### src/rtl/sm4_sbox_pipe.sv
// sm4_sbox_pipe -- multi-lane pipelined SM4 S-box with valid/ready handshaking.
//
// Every byte lane of an accepted beat is substituted through the standard SM4
// S-box. The lookup sits combinationally ahead of stage 0, and stages
// 1..STAGES-1 only delay the result. The stages form an elastic chain, so
// bubbles close up behind a stalled output and no beat is lost or repeated.
//
// Parameters:
//   LANES  : byte lanes per beat (1..16); data width is 8*LANES
//   STAGES : pipeline register stages (1..4); latency in cycles
//
// Ports:
//   clk        : clock, all flops rising-edge
//   rst_n      : asynchronous active-low reset
//   in_valid   : input beat valid
//   in_ready   : block accepts a beat this cycle (no in_valid -> in_ready path)
//   in_data    : lane i = in_data[8i+7:8i]
//   out_valid  : output beat valid
//   out_ready  : downstream accepts the beat this cycle
//   out_data   : lane i = Sbox(input lane i)
//   busy       : OR of all stage valid bits
//
// Optional build macro SM4_SBOX_BIST_EN adds a built-in self-test:
//   bist_start : pulse while busy=0 to run the self-test
//   bist_done  : sticky completion flag, cleared by the next bist_start
//   bist_pass  : self-test result, valid when bist_done=1
module sm4_sbox_pipe #(
   parameter int LANES  = 4,
   parameter int STAGES = 2
) (
   input  logic               clk,
   input  logic               rst_n,
`ifdef SM4_SBOX_BIST_EN
   input  logic               bist_start,
   output logic               bist_done,
   output logic               bist_pass,
`endif
   input  logic               in_valid,
   output logic               in_ready,
   input  logic [8*LANES-1:0] in_data,
   output logic               out_valid,
   input  logic               out_ready,
   output logic [8*LANES-1:0] out_data,
   output logic               busy
);

   localparam int W    = 8 * LANES;
   localparam int LAST = STAGES - 1;

   // S-box table, entry 0x00 in the most significant byte.
   localparam logic [2047:0] SBOX_TABLE = {
      128'hd690e9fecce13db716b614c228fb2c05,
      128'h2b679a762abe04c3aa44132649860699,
      128'h9c4250f491ef987a33540b43edcfac62,
      128'he4b31ca9c908e89580df94fa758f3fa6,
      128'h4707a7fcf37317ba83593c19e6854fa8,
      128'h686b81b27164da8bf8eb0f4b70569d35,
      128'h1e240e5e6358d1a225227c3b01217887,
      128'hd40046579fd327524c3602e7a0c4c89e,
      128'heabf8ad240c738b5a3f7f2cef96115a1,
      128'he0ae5da49b341a55ad933230f58cb1e3,
      128'h1df6e22e8266ca60c02923ab0d534e6f,
      128'hd5db3745defd8e2f03ff6a726d6c5b51,
      128'h8d1baf92bbddbc7f11d95c411f105ad8,
      128'h0ac13188a5cd7bbd2d74d012b8e5b4b0,
      128'h8969974a0c96777e65b9f109c56ec684,
      128'h18f07dec3adc4d2079ee5f3ed7cb3948
   };

   // Entry x lives at bit offset (255-x)*8, i.e. {~x, 3'b000}.
   function automatic logic [7:0] sbox_f(input logic [7:0] x);
      logic [10:0] idx;
      idx = {~x, 3'b000};
      return SBOX_TABLE[idx +: 8];
   endfunction

   logic [STAGES-1:0] valid_q;
   logic [STAGES-1:0] valid_d;
   logic [STAGES-1:0] advance_s;
   logic [STAGES-1:0] load_s;
   logic [W-1:0]      data_q [STAGES];
   logic [W-1:0]      data_d [STAGES];
   logic [W-1:0]      lane_in_s;
   logic [W-1:0]      sbox_s;
   logic              in_ready_s;
   logic              stage0_fire_s;
   logic              busy_s;

   // Self-test hooks into the datapath; tied off when the BIST is not built.
   logic              bist_mode_s;
   logic              bist_block_s;
   logic              bist_issue_s;
   logic [7:0]        bist_byte_s;

   assign busy_s = |valid_q;

   // Advance/load chain, walked from the output stage back to stage 0.
   always_comb begin
      logic adv_v;
      advance_s = '0;
      // During self-test the last stage drains every cycle.
      adv_v = bist_mode_s | out_ready;
      for (int k = LAST; k >= 0; k--) begin
         advance_s[k] = adv_v;
         adv_v        = !valid_q[k] || adv_v;
      end
      load_s = ~valid_q | advance_s;
   end

   assign in_ready_s    = load_s[0] && !bist_block_s;
   assign stage0_fire_s = bist_mode_s ? bist_issue_s : (in_valid && in_ready_s);
   assign lane_in_s     = bist_mode_s ? {LANES{bist_byte_s}} : in_data;

   // Per-lane S-box lookup ahead of stage 0.
   always_comb begin
      sbox_s = '0;
      for (int i = 0; i < LANES; i++) begin
         sbox_s[8*i +: 8] = sbox_f(lane_in_s[8*i +: 8]);
      end
   end

   // Next-state of the stage valid bits and data registers.
   always_comb begin
      valid_d = valid_q;
      for (int k = 0; k < STAGES; k++) begin
         data_d[k] = data_q[k];
      end
      if (load_s[0]) begin
         valid_d[0] = stage0_fire_s;
         if (stage0_fire_s) begin
            data_d[0] = sbox_s;
         end else begin
            data_d[0] = data_q[0];
         end
      end else begin
         valid_d[0] = valid_q[0];
      end
      for (int k = 1; k < STAGES; k++) begin
         if (load_s[k]) begin
            valid_d[k] = valid_q[k-1];
            if (valid_q[k-1]) begin
               data_d[k] = data_q[k-1];
            end else begin
               data_d[k] = data_q[k];
            end
         end else begin
            valid_d[k] = valid_q[k];
         end
      end
   end

   // Pipeline stage registers.
   always_ff @(posedge clk or negedge rst_n) begin
      if (!rst_n) begin
         valid_q <= '0;
         for (int k = 0; k < STAGES; k++) begin
            data_q[k] <= '0;
         end
      end else begin
         valid_q <= valid_d;
         for (int k = 0; k < STAGES; k++) begin
            data_q[k] <= data_d[k];
         end
      end
   end

   assign in_ready  = in_ready_s;
   assign out_valid = valid_q[LAST] && !bist_mode_s;
   assign out_data  = data_q[LAST];
   assign busy      = busy_s;

`ifdef SM4_SBOX_BIST_EN
   typedef enum logic [1:0] {
      ST_IDLE  = 2'd0,
      ST_RUN   = 2'd1,
      ST_DRAIN = 2'd2
   } bist_state_t;

   bist_state_t  state_q, state_d;
   logic [8:0]   issue_cnt_q, issue_cnt_d;
   logic [8:0]   rx_cnt_q, rx_cnt_d;
   logic [255:0] seen_q, seen_d;
   logic         lanes_ok_q, lanes_ok_d;
   logic         d6_ok_q, d6_ok_d;
   logic         done_q, done_d;
   logic         pass_q, pass_d;
   logic         start_s;
   logic         rx_s;
   logic         lanes_eq_s;
   logic [7:0]   rx_byte_s;

   assign start_s      = bist_start && !busy_s && (state_q == ST_IDLE);
   assign bist_mode_s  = (state_q != ST_IDLE);
   // The start cycle is blocked too, so no user beat slips in with the test.
   assign bist_block_s = bist_mode_s || start_s;
   assign bist_issue_s = (state_q == ST_RUN) && !issue_cnt_q[8] && load_s[0];
   assign bist_byte_s  = issue_cnt_q[7:0];
   assign rx_s         = bist_mode_s && valid_q[LAST];
   assign rx_byte_s    = data_q[LAST][7:0];

   // All lanes of the beat leaving the pipe must carry the same byte.
   always_comb begin
      lanes_eq_s = 1'b1;
      for (int i = 1; i < LANES; i++) begin
         if (data_q[LAST][8*i +: 8] != rx_byte_s) begin
            lanes_eq_s = 1'b0;
         end else begin
            lanes_eq_s = lanes_eq_s;
         end
      end
   end

   // Self-test sequencer and result checker.
   always_comb begin
      state_d     = state_q;
      issue_cnt_d = issue_cnt_q;
      rx_cnt_d    = rx_cnt_q;
      seen_d      = seen_q;
      lanes_ok_d  = lanes_ok_q;
      d6_ok_d     = d6_ok_q;
      done_d      = done_q;
      pass_d      = pass_q;
      case (state_q)
         ST_IDLE: begin
            if (start_s) begin
               state_d     = ST_RUN;
               issue_cnt_d = 9'd0;
               rx_cnt_d    = 9'd0;
               seen_d      = '0;
               lanes_ok_d  = 1'b1;
               d6_ok_d     = 1'b0;
               done_d      = 1'b0;
               pass_d      = 1'b0;
            end else begin
               state_d = ST_IDLE;
            end
         end
         ST_RUN: begin
            if (bist_issue_s) begin
               issue_cnt_d = issue_cnt_q + 9'd1;
            end else begin
               issue_cnt_d = issue_cnt_q;
            end
            if (issue_cnt_d[8]) begin
               state_d = ST_DRAIN;
            end else begin
               state_d = ST_RUN;
            end
         end
         ST_DRAIN: begin
            state_d = ST_DRAIN;
         end
         default: begin
            state_d = ST_IDLE;
         end
      endcase
      if (rx_s) begin
         seen_d[rx_byte_s] = 1'b1;
         rx_cnt_d          = rx_cnt_q + 9'd1;
         if (!lanes_eq_s) begin
            lanes_ok_d = 1'b0;
         end else begin
            lanes_ok_d = lanes_ok_q;
         end
         // The first beat out is the image of 0x00.
         if (rx_cnt_q == 9'd0) begin
            d6_ok_d = (rx_byte_s == 8'hd6);
         end else begin
            d6_ok_d = d6_ok_q;
         end
      end else begin
         rx_cnt_d = rx_cnt_q;
      end
      if ((state_q == ST_DRAIN) && rx_cnt_d[8]) begin
         state_d = ST_IDLE;
         done_d  = 1'b1;
         pass_d  = (&seen_d) && lanes_ok_d && d6_ok_d;
      end else begin
         done_d = done_d;
      end
   end

   // Self-test state registers.
   always_ff @(posedge clk or negedge rst_n) begin
      if (!rst_n) begin
         state_q     <= ST_IDLE;
         issue_cnt_q <= 9'd0;
         rx_cnt_q    <= 9'd0;
         seen_q      <= '0;
         lanes_ok_q  <= 1'b0;
         d6_ok_q     <= 1'b0;
         done_q      <= 1'b0;
         pass_q      <= 1'b0;
      end else begin
         state_q     <= state_d;
         issue_cnt_q <= issue_cnt_d;
         rx_cnt_q    <= rx_cnt_d;
         seen_q      <= seen_d;
         lanes_ok_q  <= lanes_ok_d;
         d6_ok_q     <= d6_ok_d;
         done_q      <= done_d;
         pass_q      <= pass_d;
      end
   end

   assign bist_done = done_q;
   assign bist_pass = pass_q;
`else
   assign bist_mode_s  = 1'b0;
   assign bist_block_s = 1'b0;
   assign bist_issue_s = 1'b0;
   assign bist_byte_s  = 8'h00;
`endif

endmodule

### config.mk
export PLATFORM = asap7
export DESIGN_NAME = sm4_sbox_pipe
export DESIGN_NICKNAME = d
export VERILOG_FILES = /design/src/rtl/sm4_sbox_pipe.sv
export SDC_FILE = /design/constraint.sdc
export NUM_CORES = 1
export LEC_CHECK = 0
export BUFFER_PORTS_ARGS = -buffer_cell BUFx4_ASAP7_75t_R
export CAP_MARGIN = 10
export CORE_MARGIN = 2
export CORE_UTILIZATION = 65
export CORNER = WC
export DETAILED_ROUTE_END_ITERATION = 7
export GPL_ROUTABILITY_DRIVEN = 0
export PLACE_DENSITY = 0.85
export SLEW_MARGIN = 20
export SYNTH_ARGS = -nofsm -noshare
export SYNTH_HDL_FRONTEND = slang
export SYNTH_SLANG_ARGS = --single-unit
### constraint.sdc
# times in ps, capacitances in fF
create_clock -name clk -period 1270 [get_ports clk]
set_clock_uncertainty 20 [all_clocks]
set_input_delay 254 -clock clk [delete_from_list [all_inputs] [get_ports clk]]
set_output_delay 254 -clock clk [all_outputs]
set_load 2 [all_outputs]
### asap7_excerpts/config.mk
# Some lines of asap7/config.mk
# A value set with ?= is a default, which the design's own settings replace.
export DONT_USE_CELLS          = *x1p*_ASAP7* *xp*_ASAP7*
export DONT_USE_CELLS          += SDF* ICG*
export IO_PLACER_H             ?= M4
export IO_PLACER_V             ?= M5
export PLACE_DENSITY ?= 0.60
export MIN_ROUTING_LAYER       ?= M2
export MIN_CLK_ROUTING_LAYER   ?= M4
export MAX_ROUTING_LAYER       ?= M7
### asap7_excerpts/tech.lef
# Some lines of asap7/lef/asap7_tech_1x_201209.lef
LAYER M2
  TYPE ROUTING ;
  DIRECTION HORIZONTAL ;
  WIDTH 0.018 ;
  PITCH 0.045 0.036 ;
END M2
LAYER M3
  TYPE ROUTING ;
  DIRECTION VERTICAL ;
  PITCH 0.036 ;
  WIDTH 0.018 ;
END M3
LAYER M4
  TYPE ROUTING ;
  DIRECTION HORIZONTAL ;
  PITCH 0.048 ;
  WIDTH 0.024 ;
END M4
LAYER M5
  TYPE ROUTING ;
  DIRECTION VERTICAL ;
  PITCH 0.048 ;
  WIDTH 0.024 ;
END M5
LAYER M6
  TYPE ROUTING ;
  DIRECTION HORIZONTAL ;
  PITCH 0.064 ;
  WIDTH 0.032 ;
END M6
LAYER M7
  TYPE ROUTING ;
  DIRECTION VERTICAL ;
  PITCH 0.064 ;
  WIDTH 0.032 ;
  TYPE ROUTING ;
  DIRECTION VERTICAL ;
END M7
# Some lines of asap7/lef/asap7sc7p5t_28_R_1x_220121a.lef
SITE asap7sc7p5t
  CLASS CORE ;
  SIZE 0.054 BY 0.270 ;
END asap7sc7p5t
### asap7_excerpts/setRC.tcl
# Some lines of asap7/setRC.tcl
# Resistance in kohm and capacitance in fF, per um of wire. Final timing uses extracted values instead.
set_layer_rc -layer M2 -resistance 4.62311E-02 -capacitance 1.84542E-01
set_layer_rc -layer M3 -resistance 3.63251E-02 -capacitance 1.53955E-01
set_layer_rc -layer M4 -resistance 2.03083E-02 -capacitance 1.89434E-01
set_layer_rc -layer M5 -resistance 1.93005E-02 -capacitance 1.71593E-01
set_layer_rc -layer M6 -resistance 1.18619E-02 -capacitance 1.76146E-01
set_layer_rc -layer M7 -resistance 1.25311E-02 -capacitance 1.47030E-01
set_wire_rc -signal -resistance 3.23151E-02 -capacitance 1.73323E-01
set_wire_rc -clock -resistance 5.13971E-02 -capacitance 1.44549E-01
### asap7_excerpts/cells.lib
/* Excerpt of the cell library that the flow read, with its values unchanged. It holds, for a
   selection of cell families, the type with the most total area after synthesis of the first run.
   It also covers part of the worst setup path after synthesis of the first run. Some of that path's
   arcs have their delay table, with only the index points near the path's slews and loads. Of an
   arc's conditions, only those that set its delay on the path are kept. Units and nominal
   conditions, the same in each file, are given once. Everything else is left out. */
/* asap7/lib/NLDM/asap7sc7p5t_AO_RVT_SS_nldm_211120.lib.gz */
library (asap7sc7p5t_AO_RVT_SS_nldm_211120) {
  delay_model : table_lookup;
  capacitive_load_unit (1,ff);
  leakage_power_unit : "1pW";
  time_unit : "1ps";
  voltage_unit : "1V";
  input_threshold_pct_fall : 50;
  input_threshold_pct_rise : 50;
  nom_temperature : 100;
  nom_voltage : 0.63;
  output_threshold_pct_fall : 50;
  output_threshold_pct_rise : 50;
  slew_lower_threshold_pct_fall : 10;
  slew_lower_threshold_pct_rise : 10;
  slew_upper_threshold_pct_fall : 90;
  slew_upper_threshold_pct_rise : 90;
  operating_conditions (PVT_0P63V_100C) {
    process : 1;
    temperature : 100;
    voltage : 0.63;
  }
  lu_table_template (delay_template_7x7_x1) {
    variable_1 : input_net_transition;
    variable_2 : total_output_net_capacitance;
  }
  cell (AO21x1_ASAP7_75t_R) {
    area : 0.08748;
    leakage_power () {
      value : 1595.57;
    }
    pin (Y) {
      direction : output;
      function : "(A1 * A2) + (B)";
    }
    pin (A1) {
      direction : input;
      capacitance : 0.514506;
    }
    pin (A2) {
      direction : input;
      capacitance : 0.528252;
    }
    pin (B) {
      direction : input;
      capacitance : 0.529141;
    }
  }
  cell (AO32x1_ASAP7_75t_R) {
    area : 0.11664;
    pin (Y) {
      direction : output;
      function : "(A1 * A2 * A3) + (B1 * B2)";
      timing () {
        related_pin : "A3";
        timing_sense : positive_unate;
        timing_type : combinational;
        when : "(A1 * A2 * B1 * !B2)";
        cell_fall (delay_template_7x7_x1) {
          index_1 ("20, 40");
          index_2 ("0.72, 1.44");
          values ( \
            "48.4796, 53.771", \
            "53.504, 58.8017" \
          );
        }
      }
    }
    pin (A1) {
      direction : input;
      capacitance : 0.466978;
    }
    pin (A2) {
      direction : input;
      capacitance : 0.382854;
    }
    pin (A3) {
      direction : input;
      capacitance : 0.431154;
    }
    pin (B1) {
      direction : input;
      capacitance : 0.415392;
    }
    pin (B2) {
      direction : input;
      capacitance : 0.373094;
    }
  }
}
/* asap7/lib/NLDM/asap7sc7p5t_INVBUF_RVT_SS_nldm_220122.lib.gz */
library (asap7sc7p5t_INVBUF_RVT_SS_nldm_211120) {
  lu_table_template (delay_template_7x7_x1) {
    variable_1 : input_net_transition;
    variable_2 : total_output_net_capacitance;
  }
  cell (BUFx2_ASAP7_75t_R) {
    area : 0.0729;
    leakage_power () {
      value : 1885.9;
    }
    pin (Y) {
      direction : output;
      function : "A";
      timing () {
        related_pin : "A";
        timing_sense : positive_unate;
        timing_type : combinational;
        cell_fall (delay_template_7x7_x1) {
          index_1 ("5, 10, 20, 40, 80");
          index_2 ("2.88, 5.76, 11.52, 23.04");
          values ( \
            "32.3373, 40.2369, 54.6986, 82.7959", \
            "33.9744, 41.8852, 56.3616, 84.4575", \
            "37.607, 45.5072, 60.0092, 88.1342", \
            "44.6455, 52.5143, 66.8659, 94.9252", \
            "56.051, 64.2226, 78.8034, 106.827" \
          );
        }
      }
    }
    pin (A) {
      direction : input;
      capacitance : 0.5065;
    }
  }
}
/* asap7/lib/NLDM/asap7sc7p5t_OA_RVT_SS_nldm_211120.lib.gz */
library (asap7sc7p5t_OA_RVT_SS_nldm_211120) {
  lu_table_template (delay_template_7x7_x1) {
    variable_1 : input_net_transition;
    variable_2 : total_output_net_capacitance;
  }
  cell (OA21x2_ASAP7_75t_R) {
    area : 0.10206;
    leakage_power () {
      value : 2495.68;
    }
    pin (Y) {
      direction : output;
      function : "(A1 * B) + (A2 * B)";
    }
    pin (A1) {
      direction : input;
      capacitance : 0.513005;
    }
    pin (A2) {
      direction : input;
      capacitance : 0.542924;
    }
    pin (B) {
      direction : input;
      capacitance : 0.531608;
    }
  }
  cell (OAI22x1_ASAP7_75t_R) {
    area : 0.1458;
    pin (Y) {
      direction : output;
      function : "(!A1 * !A2) + (!B1 * !B2)";
      timing () {
        related_pin : "B2";
        timing_sense : negative_unate;
        timing_type : combinational;
        when : "(A1 * A2 * !B1)";
        cell_rise (delay_template_7x7_x1) {
          index_1 ("20, 40");
          index_2 ("0.72, 1.44");
          values ( \
            "21.9911, 26.6105", \
            "27.8868, 33.1101" \
          );
        }
      }
    }
    pin (A1) {
      direction : input;
      capacitance : 0.986373;
    }
    pin (A2) {
      direction : input;
      capacitance : 1.12479;
    }
    pin (B1) {
      direction : input;
      capacitance : 0.900174;
    }
    pin (B2) {
      direction : input;
      capacitance : 1.03847;
    }
  }
}
/* asap7/lib/NLDM/asap7sc7p5t_SEQ_RVT_SS_nldm_220123.lib */
library (asap7sc7p5t_SEQ_RVT_SS_nldm_220123) {
  cell (DFFASRHQNx1_ASAP7_75t_R) {
    area : 0.37908;
    leakage_power () {
      value : 4004.39;
    }
    pin (QN) {
      direction : output;
      function : "IQN";
    }
    pin (CLK) {
      direction : input;
      capacitance : 0.433982;
    }
    pin (D) {
      direction : input;
      capacitance : 0.527811;
    }
    pin (RESETN) {
      direction : input;
      capacitance : 0.704025;
    }
    pin (SETN) {
      direction : input;
      capacitance : 1.02641;
    }
    ff (IQN,IQNN) {
      clear : "!SETN";
      clocked_on : "CLK";
      next_state : "!D";
      preset : "!RESETN";
    }
  }
}
/* asap7/lib/NLDM/asap7sc7p5t_SIMPLE_RVT_SS_nldm_211120.lib.gz */
library (asap7sc7p5t_SIMPLE_RVT_SS_nldm_211120) {
  lu_table_template (delay_template_7x7_x1) {
    variable_1 : input_net_transition;
    variable_2 : total_output_net_capacitance;
  }
  cell (AND2x2_ASAP7_75t_R) {
    area : 0.08748;
    pin (Y) {
      direction : output;
      function : "(A * B)";
      timing () {
        related_pin : "A";
        timing_sense : positive_unate;
        timing_type : combinational;
        cell_fall (delay_template_7x7_x1) {
          index_1 ("20, 40, 80");
          index_2 ("2.88, 5.76");
          values ( \
            "39.6551, 47.6741", \
            "47.0452, 55.0957", \
            "59.4088, 67.629" \
          );
        }
      }
    }
    pin (A) {
      direction : input;
      capacitance : 0.447496;
    }
    pin (B) {
      direction : input;
      capacitance : 0.490388;
    }
  }
  cell (AND3x1_ASAP7_75t_R) {
    area : 0.08748;
    pin (Y) {
      direction : output;
      function : "(A * B * C)";
      timing () {
        related_pin : "B";
        timing_sense : positive_unate;
        timing_type : combinational;
        cell_fall (delay_template_7x7_x1) {
          index_1 ("10, 20, 40");
          index_2 ("0.72, 1.44");
          values ( \
            "23.0361, 27.0457", \
            "26.694, 30.712", \
            "32.9208, 37.0478" \
          );
        }
      }
    }
    pin (A) {
      direction : input;
      capacitance : 0.548668;
    }
    pin (B) {
      direction : input;
      capacitance : 0.511133;
    }
    pin (C) {
      direction : input;
      capacitance : 0.510343;
    }
  }
  cell (NAND2x1_ASAP7_75t_R) {
    area : 0.08748;
    leakage_power () {
      value : 1019.9;
    }
    pin (Y) {
      direction : output;
      function : "(!A) + (!B)";
    }
    pin (A) {
      direction : input;
      capacitance : 0.924899;
    }
    pin (B) {
      direction : input;
      capacitance : 0.924444;
    }
  }
  cell (OR3x1_ASAP7_75t_R) {
    area : 0.08748;
    pin (Y) {
      direction : output;
      function : "(A) + (B) + (C)";
      timing () {
        related_pin : "C";
        timing_sense : positive_unate;
        timing_type : combinational;
        cell_fall (delay_template_7x7_x1) {
          index_1 ("5, 10, 20");
          index_2 ("0.72, 1.44");
          values ( \
            "43.1336, 48.6578", \
            "44.2832, 49.8127", \
            "46.2898, 51.8108" \
          );
        }
      }
    }
    pin (A) {
      direction : input;
      capacitance : 0.549179;
    }
    pin (B) {
      direction : input;
      capacitance : 0.510903;
    }
    pin (C) {
      direction : input;
      capacitance : 0.511424;
    }
  }
  cell (OR4x1_ASAP7_75t_R) {
    area : 0.10206;
    pin (Y) {
      direction : output;
      function : "(A) + (B) + (C) + (D)";
      timing () {
        related_pin : "D";
        timing_sense : positive_unate;
        timing_type : combinational;
        cell_fall (delay_template_7x7_x1) {
          index_1 ("10, 20, 40");
          index_2 ("0.72, 1.44, 2.88");
          values ( \
            "57.9101, 64.2198, 74.318", \
            "59.705, 66.0229, 76.118", \
            "62.8918, 69.2171, 79.3043" \
          );
        }
      }
    }
    pin (A) {
      direction : input;
      capacitance : 0.553988;
    }
    pin (B) {
      direction : input;
      capacitance : 0.50988;
    }
    pin (C) {
      direction : input;
      capacitance : 0.505853;
    }
    pin (D) {
      direction : input;
      capacitance : 0.524946;
    }
  }
}
Cells and area after synthesis of the first run, for the excerpt's cell types --
Cells by type:
- AO21x1 | count 330, total area 28.868 um^2
- DFFASRHQNx1 | count 66, total area 25.019 um^2
- BUFx2 | count 327, total area 23.838 um^2
- NAND2x1 | count 216, total area 18.896 um^2
- OA21x2 | count 175, total area 17.860 um^2
- AND2x2 | count 128, total area 11.197 um^2
- OR3x1 | count 120, total area 10.498 um^2
- AO32x1 | count 70, total area 8.165 um^2
- AND3x1 | count 81, total area 7.086 um^2
- OR4x1 | count 49, total area 5.001 um^2
- OAI22x1 | count 16, total area 2.333 um^2
- types not in the excerpt (33) | count 839, total area 97.613 um^2
- all cells | count 2417, total area 256.375 um^2

Slew, load and delay along the worst setup path after synthesis of the first run --
Ideal clock, no wire load.
Start of the path: kind input to register, input arrival 254.0 ps
Arcs:
- BUFx2 | arc A->Y, edge in and out fall->fall, input transition 0.0 ps, fanout 7, load 3.99 fF, cell delay 33.7 ps
- BUFx2 | arc A->Y, edge in and out fall->fall, input transition 27.1 ps, fanout 10, load 6.49 fF, cell delay 49.8 ps
- AND2x2 | arc A->Y, edge in and out fall->fall, input transition 39.1 ps, fanout 9, load 5.02 fF, cell delay 52.7 ps
- BUFx2 | arc A->Y, edge in and out fall->fall, input transition 32.6 ps, fanout 10, load 5.99 fF, cell delay 50.5 ps
- AO32x1 | arc A3->Y, edge in and out fall->fall, input transition 36.8 ps, fanout 1, load 0.52 fF, cell delay 51.3 ps
- OR4x1 | arc D->Y, edge in and out fall->fall, input transition 16.8 ps, fanout 1, load 0.50 fF, cell delay 57.2 ps
- AND3x1 | arc B->Y, edge in and out fall->fall, input transition 20.1 ps, fanout 1, load 0.51 fF, cell delay 25.6 ps
- OR3x1 | arc C->Y, edge in and out fall->fall, input transition 11.2 ps, fanout 1, load 1.03 fF, cell delay 46.9 ps
- OAI22x1 | arc B2->Y, edge in and out fall->rise, input transition 22.1 ps, fanout 1, load 0.53 fF, cell delay 21.4 ps
At the end point: arrival time 643.0 ps, data required time 1210.7 ps, slack 567.6 ps

==> impl_metrics.ini, run 1 <==
[status]
status = finished, final reports clean

[global_route]
overflow = 0
grt_max_degree = 79
grt_usage = 0.155
grt_pass1_vias = 21400
grt_pass1_wl_um = 11700

[layout]
layout_common_cells = AO21x1, NAND2x1, OA21x2
syn_to_final_growth_pct = -2.31
layout-drive-gt1-share = 0.318
final_nets = 2289
fillers = 1994
final_common_cell = AO21x1
utilization = 0.652
num_antenna_cells = 0

[power_and_ir_drop]
p_leak_uw = 2.45
vdd_drop_max_v = 0.000690
power_density_nw_per_um2 = 1170
p_total_uw = 294

[floorplanning]
design.die.area_sq_um = 569
core_sq_um = 384
die_h_um = 23.9
initial_utilization = 0.667
rows = 72
die_x_um = 23.9
num_io_pins = 71

[hold_path]
hold_class = reg -> reg
hold_depth = 1
hold_end = data_q[49]$_DFFE_PN0P_
hp-start = data_q[49]$_DFFE_PN0P_

[cts]
cts_setup_buffers = 0
cts_made_buffers = 9
post_cts_resized = 0
clock_latency_ps = 98
cts_tree = built
cts_sinks = 66
cts_buffer_depth = 2
path_clk_slew_ps = 34
h-tree-depth = 3
cts_hold_repair.buffers = 0
cts-root-buf = BUFx4

[worst_setup_path]
crit_family = buffers and inverters
path_cells = BUFx4, INVx1, NAND2x1, OA211x2, OA211x2, OA21x2, OR5x1, OA211x2
r2r_end = data_q[40]$_DFFE_PN0P_
required_ps = 1338
reg2reg_depth = 7
setup.worst_path.end_class = flop
slowest_delay_ps = 146
cp_slowest_cell = INVx1
cp-start-kind = input pin
reg2reg_from = valid_q[1]$_DFFE_PN0P_
crit_arrival_ps = 912
crit_type = in -> reg
crit_buf_inv = 2
crit_top_cell = OA211x2
critPathMaxFanout = 57
reg2reg_slack_ps = 669

[sta]
setup_viol_count_final = 0
fin_setup_tns_ps = 0
slew_headroom = 0.215
rsz0062_at_grt = no
tightest_slew_ps = 251
slew_violations = 0
period_needed_ps = 844
finalHoldViolCount = 0
period_share = 0.665
max_freq_mhz = 1180

[synthesis]
synth-warning-count = 1
synth_area_leader_cell = AO21x1
synth_top_area_share = 0.113
syn_avg_cell_area_sq_um = 0.106
ys_ff_latch = 66
netlist_area_sq_um = 256
postSynthCellCount = 2417
ys.flop_type = DFFASRHQNx1
async_flop_share = 1.00
synth-seq-area-share = 0.0976
netlist_top_cells_area = AO21x1, DFFASRHQNx1, BUFx2
yosys.cell_types.count = 44

[run]
drv_cap = 0

[detailed_routing]
wl_per_cell_um = 3.27
viasPerCell = 10.9
drt_wl_total_um = 7840
drtAntennaViolNets = 0
drc = 0
vias = 26100
drt-pass1-iter-count = 7
drt_iter0_drc = 1223

[placement]
portBuffers = 70
dp_hpwl_um = 5160
[report_power, final]
| group | leakage (uW) | internal, uW | switching [uW] |
|---|---|---|---|
| clock network | 0.0301 | 16.6 | 20.0 |
| logic | 2.25 | 88.9 | 103 |
| registers | 0.171 | 58.1 | 4.84 |
| total | 2.45 | 164 | 128 |
[routing by layer]
| layer | vias up | global-route usage | routed length, um |
|---|---|---|---|
| M1 | 8710 | - | - |
| M2 | 12600 | 0.350 | 1890 |
| M3 | 4113 | 0.310 | 3650 |
| M4 | 616 | 0.0588 | 1890 |
| M5 | 16 | 0.0355 | 406 |
| M6 | 0 | 0 | 9 |
| M7 | - | 0 | 0 |
[per-stage QoR]
| step | cell area (sq um) | std cells | worst slack [ps] | hold slack [ps] |
|---|---|---|---|---|
| after detailed placement | 247 | 2380 | 339 | 66.6 |
| after global placement | 247 | 2378 | 350 | 66.3 |
| after floorplan | 259 | 2482 | 568 | 63.2 |
| after global routing | 250 | 2402 | 429 | 71.4 |
| after CTS | 249 | 2396 | 439 | 66.2 |
| final | 250 | 2402 | 426 | 65.8 |
[cell families after synthesis]
group	after synthesis	synth area share
other cells	1	0.000171
simple gates	803	0.284
flops	66	0.0976
xor+xnor	24	0.0150
fa+ha+maj	4	0.00205
buf+inv	444	0.118
compound gates	1075	0.483
[cells in the mapped netlist (21+ instances only)]
master,number
AO21x1,330
AOI211x1,29
AOI22x1,22
AOI21x1,40
BUFx2,327
OR3x1,120
NOR2x1,86
AOI221x1,21
NAND2x1,216
AND2x2,128
OR4x1,49
OA21x2,175
AO32x1,70
INVx1,91
DFFASRHQNx1,66
AO221x1,96
OA211x2,153
OR2x2,42
AND4x1,52
AND3x1,81
AO22x1,25
OAI21x1,45
[worst max path at each step]
stage | start | to | cells past startpoint
after floorplan | in_data[3] | data_q[39]$_DFFE_PN0P_ | 9
after global placement | in_data[26] | data_q[58]$_DFFE_PN0P_ | 9
after detailed placement | in_data[26] | data_q[58]$_DFFE_PN0P_ | 9
after CTS | in_data[26] | data_q[58]$_DFFE_PN0P_ | 9
after global routing | in_data[12] | data_q[42]$_DFFE_PN0P_ | 9
final | in_data[28] | data_q[62]$_DFFE_PN0P_ | 8
[final cells by class]
cell class | count | area, sq um | share of cell area
Clock buffer | 11 | 1.33 | 0.00530
Clock inverter | 5 | 0.423 | 0.00169
Inverter | 94 | 4.30 | 0.0172
Multi-Input combinational cell | 1906 | 201 | 0.803
Sequential cell | 66 | 25.0 | 0.0999
Tap cell | 144 | 4.20 | 0.0168
Tie cell | 66 | 2.89 | 0.0115
Timing Repair Buffer | 110 | 11.2 | 0.0445
[state kept, by name, summed over array words and instances (netlist names)]
register  count
data_q       32
out_data     32
valid_q       2
Note: power is estimated with default switching activity, not from simulation.
==> inputs of run 2 (changes only) <==
--- a/config.mk
+++ b/config.mk
@@ -5,14 +5,15 @@
 export SDC_FILE = /design/constraint.sdc
 export NUM_CORES = 1
 export LEC_CHECK = 0
+export ABC_AREA = 1
 export BUFFER_PORTS_ARGS = -buffer_cell BUFx4_ASAP7_75t_R
 export CAP_MARGIN = 10
 export CORE_MARGIN = 2
-export CORE_UTILIZATION = 65
+export CORE_UTILIZATION = 58
 export CORNER = WC
 export DETAILED_ROUTE_END_ITERATION = 7
 export GPL_ROUTABILITY_DRIVEN = 0
-export PLACE_DENSITY = 0.85
+export PLACE_DENSITY = 0.8
 export SLEW_MARGIN = 20
 export SYNTH_ARGS = -nofsm -noshare
 export SYNTH_HDL_FRONTEND = slang
==> constraint.sdc (replaced) <==
# times in ps, capacitances in fF
create_clock -name clk -period 730 [get_ports clk]
set_clock_uncertainty 20 [all_clocks]
set_input_delay 146 -clock clk [delete_from_list [all_inputs] [get_ports clk]]
set_output_delay 146 -clock clk [all_outputs]
set_load 2 [all_outputs]
==> run 2 against run 1 <==
Against the previous run: critical path type unchanged; cell count is 10% higher; highest routed layer is now M7; first-iteration DRC count down 60%; non-clock buffer count increased by 25; synthesized cell count increased by 3.3%; sequential share of layout area fell by 0.48 points.
==> impl_metrics.ini, run 2 <==
[synthesis]
synth-seq-area-share = 0.0964
synthSimpleGateAreaFrac = 0.325
ys.flop_type = DFFASRHQNx1
yosys.cell_types.count = 37
synthTopCellsByCount = AOI21x1, NAND2x1, OAI21x1, NOR2x1, AO21x1
netlist_top_cells_area = AOI21x1, NAND2x1, OAI21x1
netlist_area_sq_um = 259
ys_ff_latch = 66
synth-xor-area-share = 0.00124
yosysMostFrequentCell = AOI21x1
async_flop_share = 1.00
syn_avg_cell_area_sq_um = 0.104
synth_comb_area_leader = compound AO/OA/AOI/OAI gates
synth_top_area_share = 0.205
synth_fa_ha_area_frac = 0
synth_compound_gate_area_share = 0.472
postSynthCellCount = 2496
synth-warning-count = 1
synth_area_leader_cell = AOI21x1

[placement]
portBuffers = 70
placed_cells = 2634
place_ws_ps = 62.6
dp_hpwl_um = 5840
placed_cell_area_sq_um = 261

[layout]
syn_to_final_growth_pct = 1.35
final_common_cell = AOI21x1
final_nets = 2527
final_area_sq_um = 263
layout_common_cells = AOI21x1, NAND2x1, OAI21x1
layout-drive-gt1-share = 0.171
fillers = 2354
num_antenna_cells = 0
fin_cells = 2650

[sta]
slew_headroom = 0.225
tightest_slew_ps = 248
finalHoldViolCount = 0
rsz0062_at_grt = no
fin_setup_tns_ps = 0
period_share = 0.796
slew_violations = 0
setup_viol_count_final = 0
fin_ws_ps = 149
period_needed_ps = 581
max_freq_mhz = 1720
holdWs_ps = 52.2

[cts]
path_clk_slew_ps = 36
post_cts_resized = 0
cts_hold_repair.buffers = 0
h-tree-depth = 3
cts_made_buffers = 9
cts_sinks = 66
cts-root-buf = BUFx4
clock_latency_ps = 101
cts_tree = built
cts_setup_buffers = 0
cts_buffer_depth = 2

[floorplanning]
num_io_pins = 71
rows = 77
die_h_um = 25.2
initial_utilization = 0.593
core_sq_um = 438
design.die.area_sq_um = 633
die_x_um = 25.2

[worst_setup_path]
cp-startpoint = in_data[0]
crit_top_cell = AOI21x1
crit_type = in -> reg
critPathMaxFanout = 14
reg2reg_from = valid_q[0]$_DFFE_PN0P_
slowest_delay_ps = 97
cp_slowest_cell = NAND2x1
setup.worst_path.end_class = flop
crit_arrival_ps = 626
path_cells = BUFx4, INVx1, NAND2x1, NAND2x1, INVx1, AOI21x1, AOI21x1, AOI21x1, OAI21x1, NOR2x1, OAI21x1
cp-start-kind = input pin
required_ps = 775

[detailed_routing]
vias = 23500
drt_iter0_drc = 494
drtAntennaViolNets = 0
wl_per_cell_um = 2.87
viasPerCell = 8.88
drt-pass1-iter-count = 5
drc = 0
drt_wl_total_um = 7620

[run]
drv_cap = 0

[power_and_ir_drop]
vdd_drop_max_v = 0.00218
power_density_nw_per_um2 = 1980
p_leak_uw = 2.40

[global_route]
grt_usage = 0.139
grt_pass1_wl_um = 11500
grt_max_degree = 54
grt_pass1_vias = 20500
overflow = 0

[hold_path]
hold_class = in -> async

[status]
status = finished, final reports clean
## run 2: cell count changes after synthesis, sizes merged, moves of 70 or more
cell | before | now
AOI21 | 40 | 455
OAI21 | 45 | 299
NAND2 | 216 | 446
NOR2 | 86 | 283
OA211 | 153 | 2
BUF | 350 | 216
OR3 | 120 | 14
AO21 | 330 | 226
AO221 | 96 | 0
INV | 94 | 183
AO32 | 70 | 0
## run 2: cells by family (layout without fill, tap and decap cells)
logic type,Yosys count,count (layout)
buf+inv,399,334
compound gates,1111,1111
simple gates,917,917
other cells,1,66
xor+xnor,2,2
flops,66,66
## run 2: path summary, 6_finish.rpt
check	to	slack, ps	depth (start not counted)
worst max-delay path	data_q[36]$_DFFE_PN0P_	149	11
worst min-delay path	out_data[21]$_DFFE_PN0P_	52	1
worst max register to register	data_q[54]$_DFFE_PN0P_	263	7
worst min register to register	out_data[22]$_DFFE_PN0P_	82	2
max in group asynchronous	out_data[23]$_DFFE_PN0P_	484	2
min in group clk	valid_q[0]$_DFFE_PN0P_	76	2
## run 2: per-layer routing
layer	track usage	routed length, um
M2	0.311	2220
M3	0.281	3660
M4	0.0479	1390
M5	0.0344	330
M6	0	1
M7	0.000790	4
## run 2: report_power, final
part	total [uW]	leakage (uW)	internal [uW]	switching (uW)
Sequential	105	0.164	96.6	8.23
Clock	59.4	0.0258	21.8	37.5
Combinational	356	2.21	130	224
## run 2: final cells by class
cell class	count	area, sq um	area share
flip-flops and latches	66	25.0	0.0951
repair buffers	135	13.0	0.0496
inverters	183	8.68	0.0330
clock buffers	9	0.919	0.00349
well taps	154	4.49	0.0171
clock inverters	7	0.656	0.00249
tie cells	66	2.89	0.0110
multi-input cells	2030	207	0.788
## run 2: critical path: cells and delay by family
kind | cells | cell delay [ps]
AND/OR/NAND/NOR | 3 | 212
AO/OA/AOI/OAI | 5 | 110
buffers and inverters | 3 | 152
## run 2: metrics by stage
stage               total power, uW  utilization
floorplan                       406            -
CTS                             515        0.601
detailed placement              456        0.597
global route                    537        0.601
finish                          520        0.601
global placement                453        0.597
==> inputs of run 3 (changes only) <==
--- a/config.mk
+++ b/config.mk
@@ -5,7 +5,7 @@
 export SDC_FILE = /design/constraint.sdc
 export NUM_CORES = 1
 export LEC_CHECK = 0
-export ABC_AREA = 1
+export ABC_AREA = 0
 export BUFFER_PORTS_ARGS = -buffer_cell BUFx4_ASAP7_75t_R
 export CAP_MARGIN = 10
 export CORE_MARGIN = 2
==> constraint.sdc (replaced) <==
# times in ps, capacitances in fF
create_clock -name clk -period 470 [get_ports clk]
set_clock_uncertainty 20 [all_clocks]
set_input_delay 94 -clock clk [delete_from_list [all_inputs] [get_ports clk]]
set_output_delay 94 -clock clk [all_outputs]
set_load 2 [all_outputs]
==> run 3 against run 2 <==
Against the previous run: setup slack worse by 140 ps; cell count is 18% higher; first-iteration DRC count is 140% higher; die area is 1.0% lower; combinational power is 79% higher; register-to-register slack worse by 230 ps; sequential cell count stayed put; clock power is 82% higher; design area is 20% higher; critical path depth is 2 lower.
==> impl_metrics.ini, run 3 (synthesized netlist as in run 1, its figures left out) <==
[status]
status = finished, final reports clean

[worst_setup_path]
slowest_delay_ps = 65
critPathMaxFanout = 12
crit_type = in -> reg
crit_top_cell = AO21x1
reg2reg_depth = 8
r2r_end = data_q[36]$_DFFE_PN0P_
reg2reg_slack_ps = 33
crit_buf_inv = 2
crit_family = compound AO/OA/AOI/OAI gates
cp-start-kind = input pin
crit_arrival_ps = 504
setup.worst_path.end_class = flop
path_cells = BUFx4, BUFx2, NOR2x1, AO21x1, AO222x2, AND2x2, OA21x2, AO21x1, AOI221x1
cp_slowest_cell = BUFx2
reg2reg_from = valid_q[1]$_DFFE_PN0P_
required_ps = 510
worstSetupPathDepth = 9

[power_and_ir_drop]
p_leak_uw = 3.57
power_density_nw_per_um2 = 2900
vdd_drop_max_v = 0.00358
combPwrFrac = 0.696
p_seq_frac = 0.186
intPower_uw = 535
p_sw_uw = 379
switching_share = 0.413
clkPwrFrac = 0.118

[placement]
portBuffers = 70
placed_cell_area_sq_um = 314
dp_hpwl_um = 7310
place_ws_ps = -83.4

[cts]
cts_tree = built
cts_made_buffers = 9
cts_buffer_depth = 2
post_cts_resized = 0
cts_sinks = 66
clock_latency_ps = 95
path_clk_slew_ps = 35
h-tree-depth = 3
cts-root-buf = BUFx4

[floorplanning]
initial_utilization = 0.589
rows = 77
die_x_um = 25.0
core_sq_um = 436
num_io_pins = 71
die_h_um = 25.0
design.die.area_sq_um = 626

[global_route]
overflow = 0
grt_pass1_wl_um = 13900
grt_pass1_vias = 25900
grt_usage = 0.170
grt_max_degree = 45

[sta]
slew_violations = 0
finalHoldViolCount = 0
fin_ws_ps = 6.09
period_share = 0.987
slew_headroom = 0.488
rsz0062_at_grt = no
period_needed_ps = 464
tightest_slew_ps = 164
setup_viol_count_final = 0
max_freq_mhz = 2160

[layout]
final_nets = 3000
final_area_sq_um = 316
layout-drive-gt1-share = 0.495
num_antenna_cells = 0
final_common_cell = BUFx2
syn_to_final_growth_pct = 23.3
layout_common_cells = BUFx2, AO21x1, NAND2x1

[detailed_routing]
drtAntennaViolNets = 0
wl_per_cell_um = 3.00
drc = 0
drt-pass1-iter-count = 5
drt_wl_total_um = 9370
drt_iter0_drc = 1197
vias = 30100
viasPerCell = 9.63

[run]
drv_cap = 0

[hold_path]
hold_class = in -> async
[run 3: cell type report]
| cell class | instances | area [sq um] |
|---|---|---|
| timing repair buffer | 821 | 73.3 |
| clock inverter | 2 | 0.160 |
| multi-input combinational | 1906 | 204 |
| sequential | 66 | 25.0 |
| clock buffer | 14 | 1.88 |
| inverter | 94 | 4.74 |
| tap | 154 | 4.49 |
| fill | 1904 | 119 |
| tie | 66 | 2.89 |
[run 3: power by group through the flow]
stage / Clock [uW] / Sequential (uW) / Combinational, uW
2_1_floorplan: 0 / 172 / 469
3_3_place_gp: 0 / 173 / 610
5_1_grt: 111 / 172 / 651
3_5_place_dp: 0 / 174 / 620
6_report: 108 / 171 / 638
4_1_cts: 107 / 171 / 623
[run 3: layer usage]
layer | up-vias | global-route usage | wire length (um) | share of wire
M7 | - | 0.000722 | 4 | 0.00043
M6 | 2 | 0 | 30 | 0.0032
M4 | 769 | 0.0654 | 2030 | 0.22
M1 | 10100 | - | - | -
M5 | 38 | 0.0500 | 561 | 0.060
M3 | 4331 | 0.352 | 4440 | 0.47
M2 | 14800 | 0.359 | 2310 | 0.25
[run 3: metrics by stage]
step / cells / power [uW] / setup TNS [ps] / util / hold slack, ps
4_1_cts: 3122 / 901 / 0 / 0.726 / 1.70
5_1_grt: 3123 / 934 / 0 / 0.726 / 3.90
3_5_place_dp: 3105 / 794 / -1994 / 0.721 / 67.6
2_1_floorplan: 2482 / 641 / -242 / - / 45.8
3_3_place_gp: 3105 / 783 / -1846 / 0.721 / 66.6
6_report: 3123 / 917 / 0 / 0.726 / 3.14
[run 3: worst max path at each step]
stage                                      start                      to  slack [ps]
after floorplan                      in_data[11]  data_q[46]$_DFFE_PN0P_         -59
after CTS                 valid_q[1]$_DFFE_PN0P_                in_ready          14
after global placement               in_data[10]  data_q[44]$_DFFE_PN0P_         -78
final                                in_data[10]  data_q[44]$_DFFE_PN0P_           6
after global routing      valid_q[0]$_DFFE_PN0P_                in_ready           2
after detailed placement             in_data[10]  data_q[44]$_DFFE_PN0P_         -83
[run 3: what timing repair did]
item | in CTS | in global routing
setup endpoints to repair | 1 | 0
setup buffers | 1 | 0
hold buffers | 0 | 1
hold endpoints to repair | 0 | 1
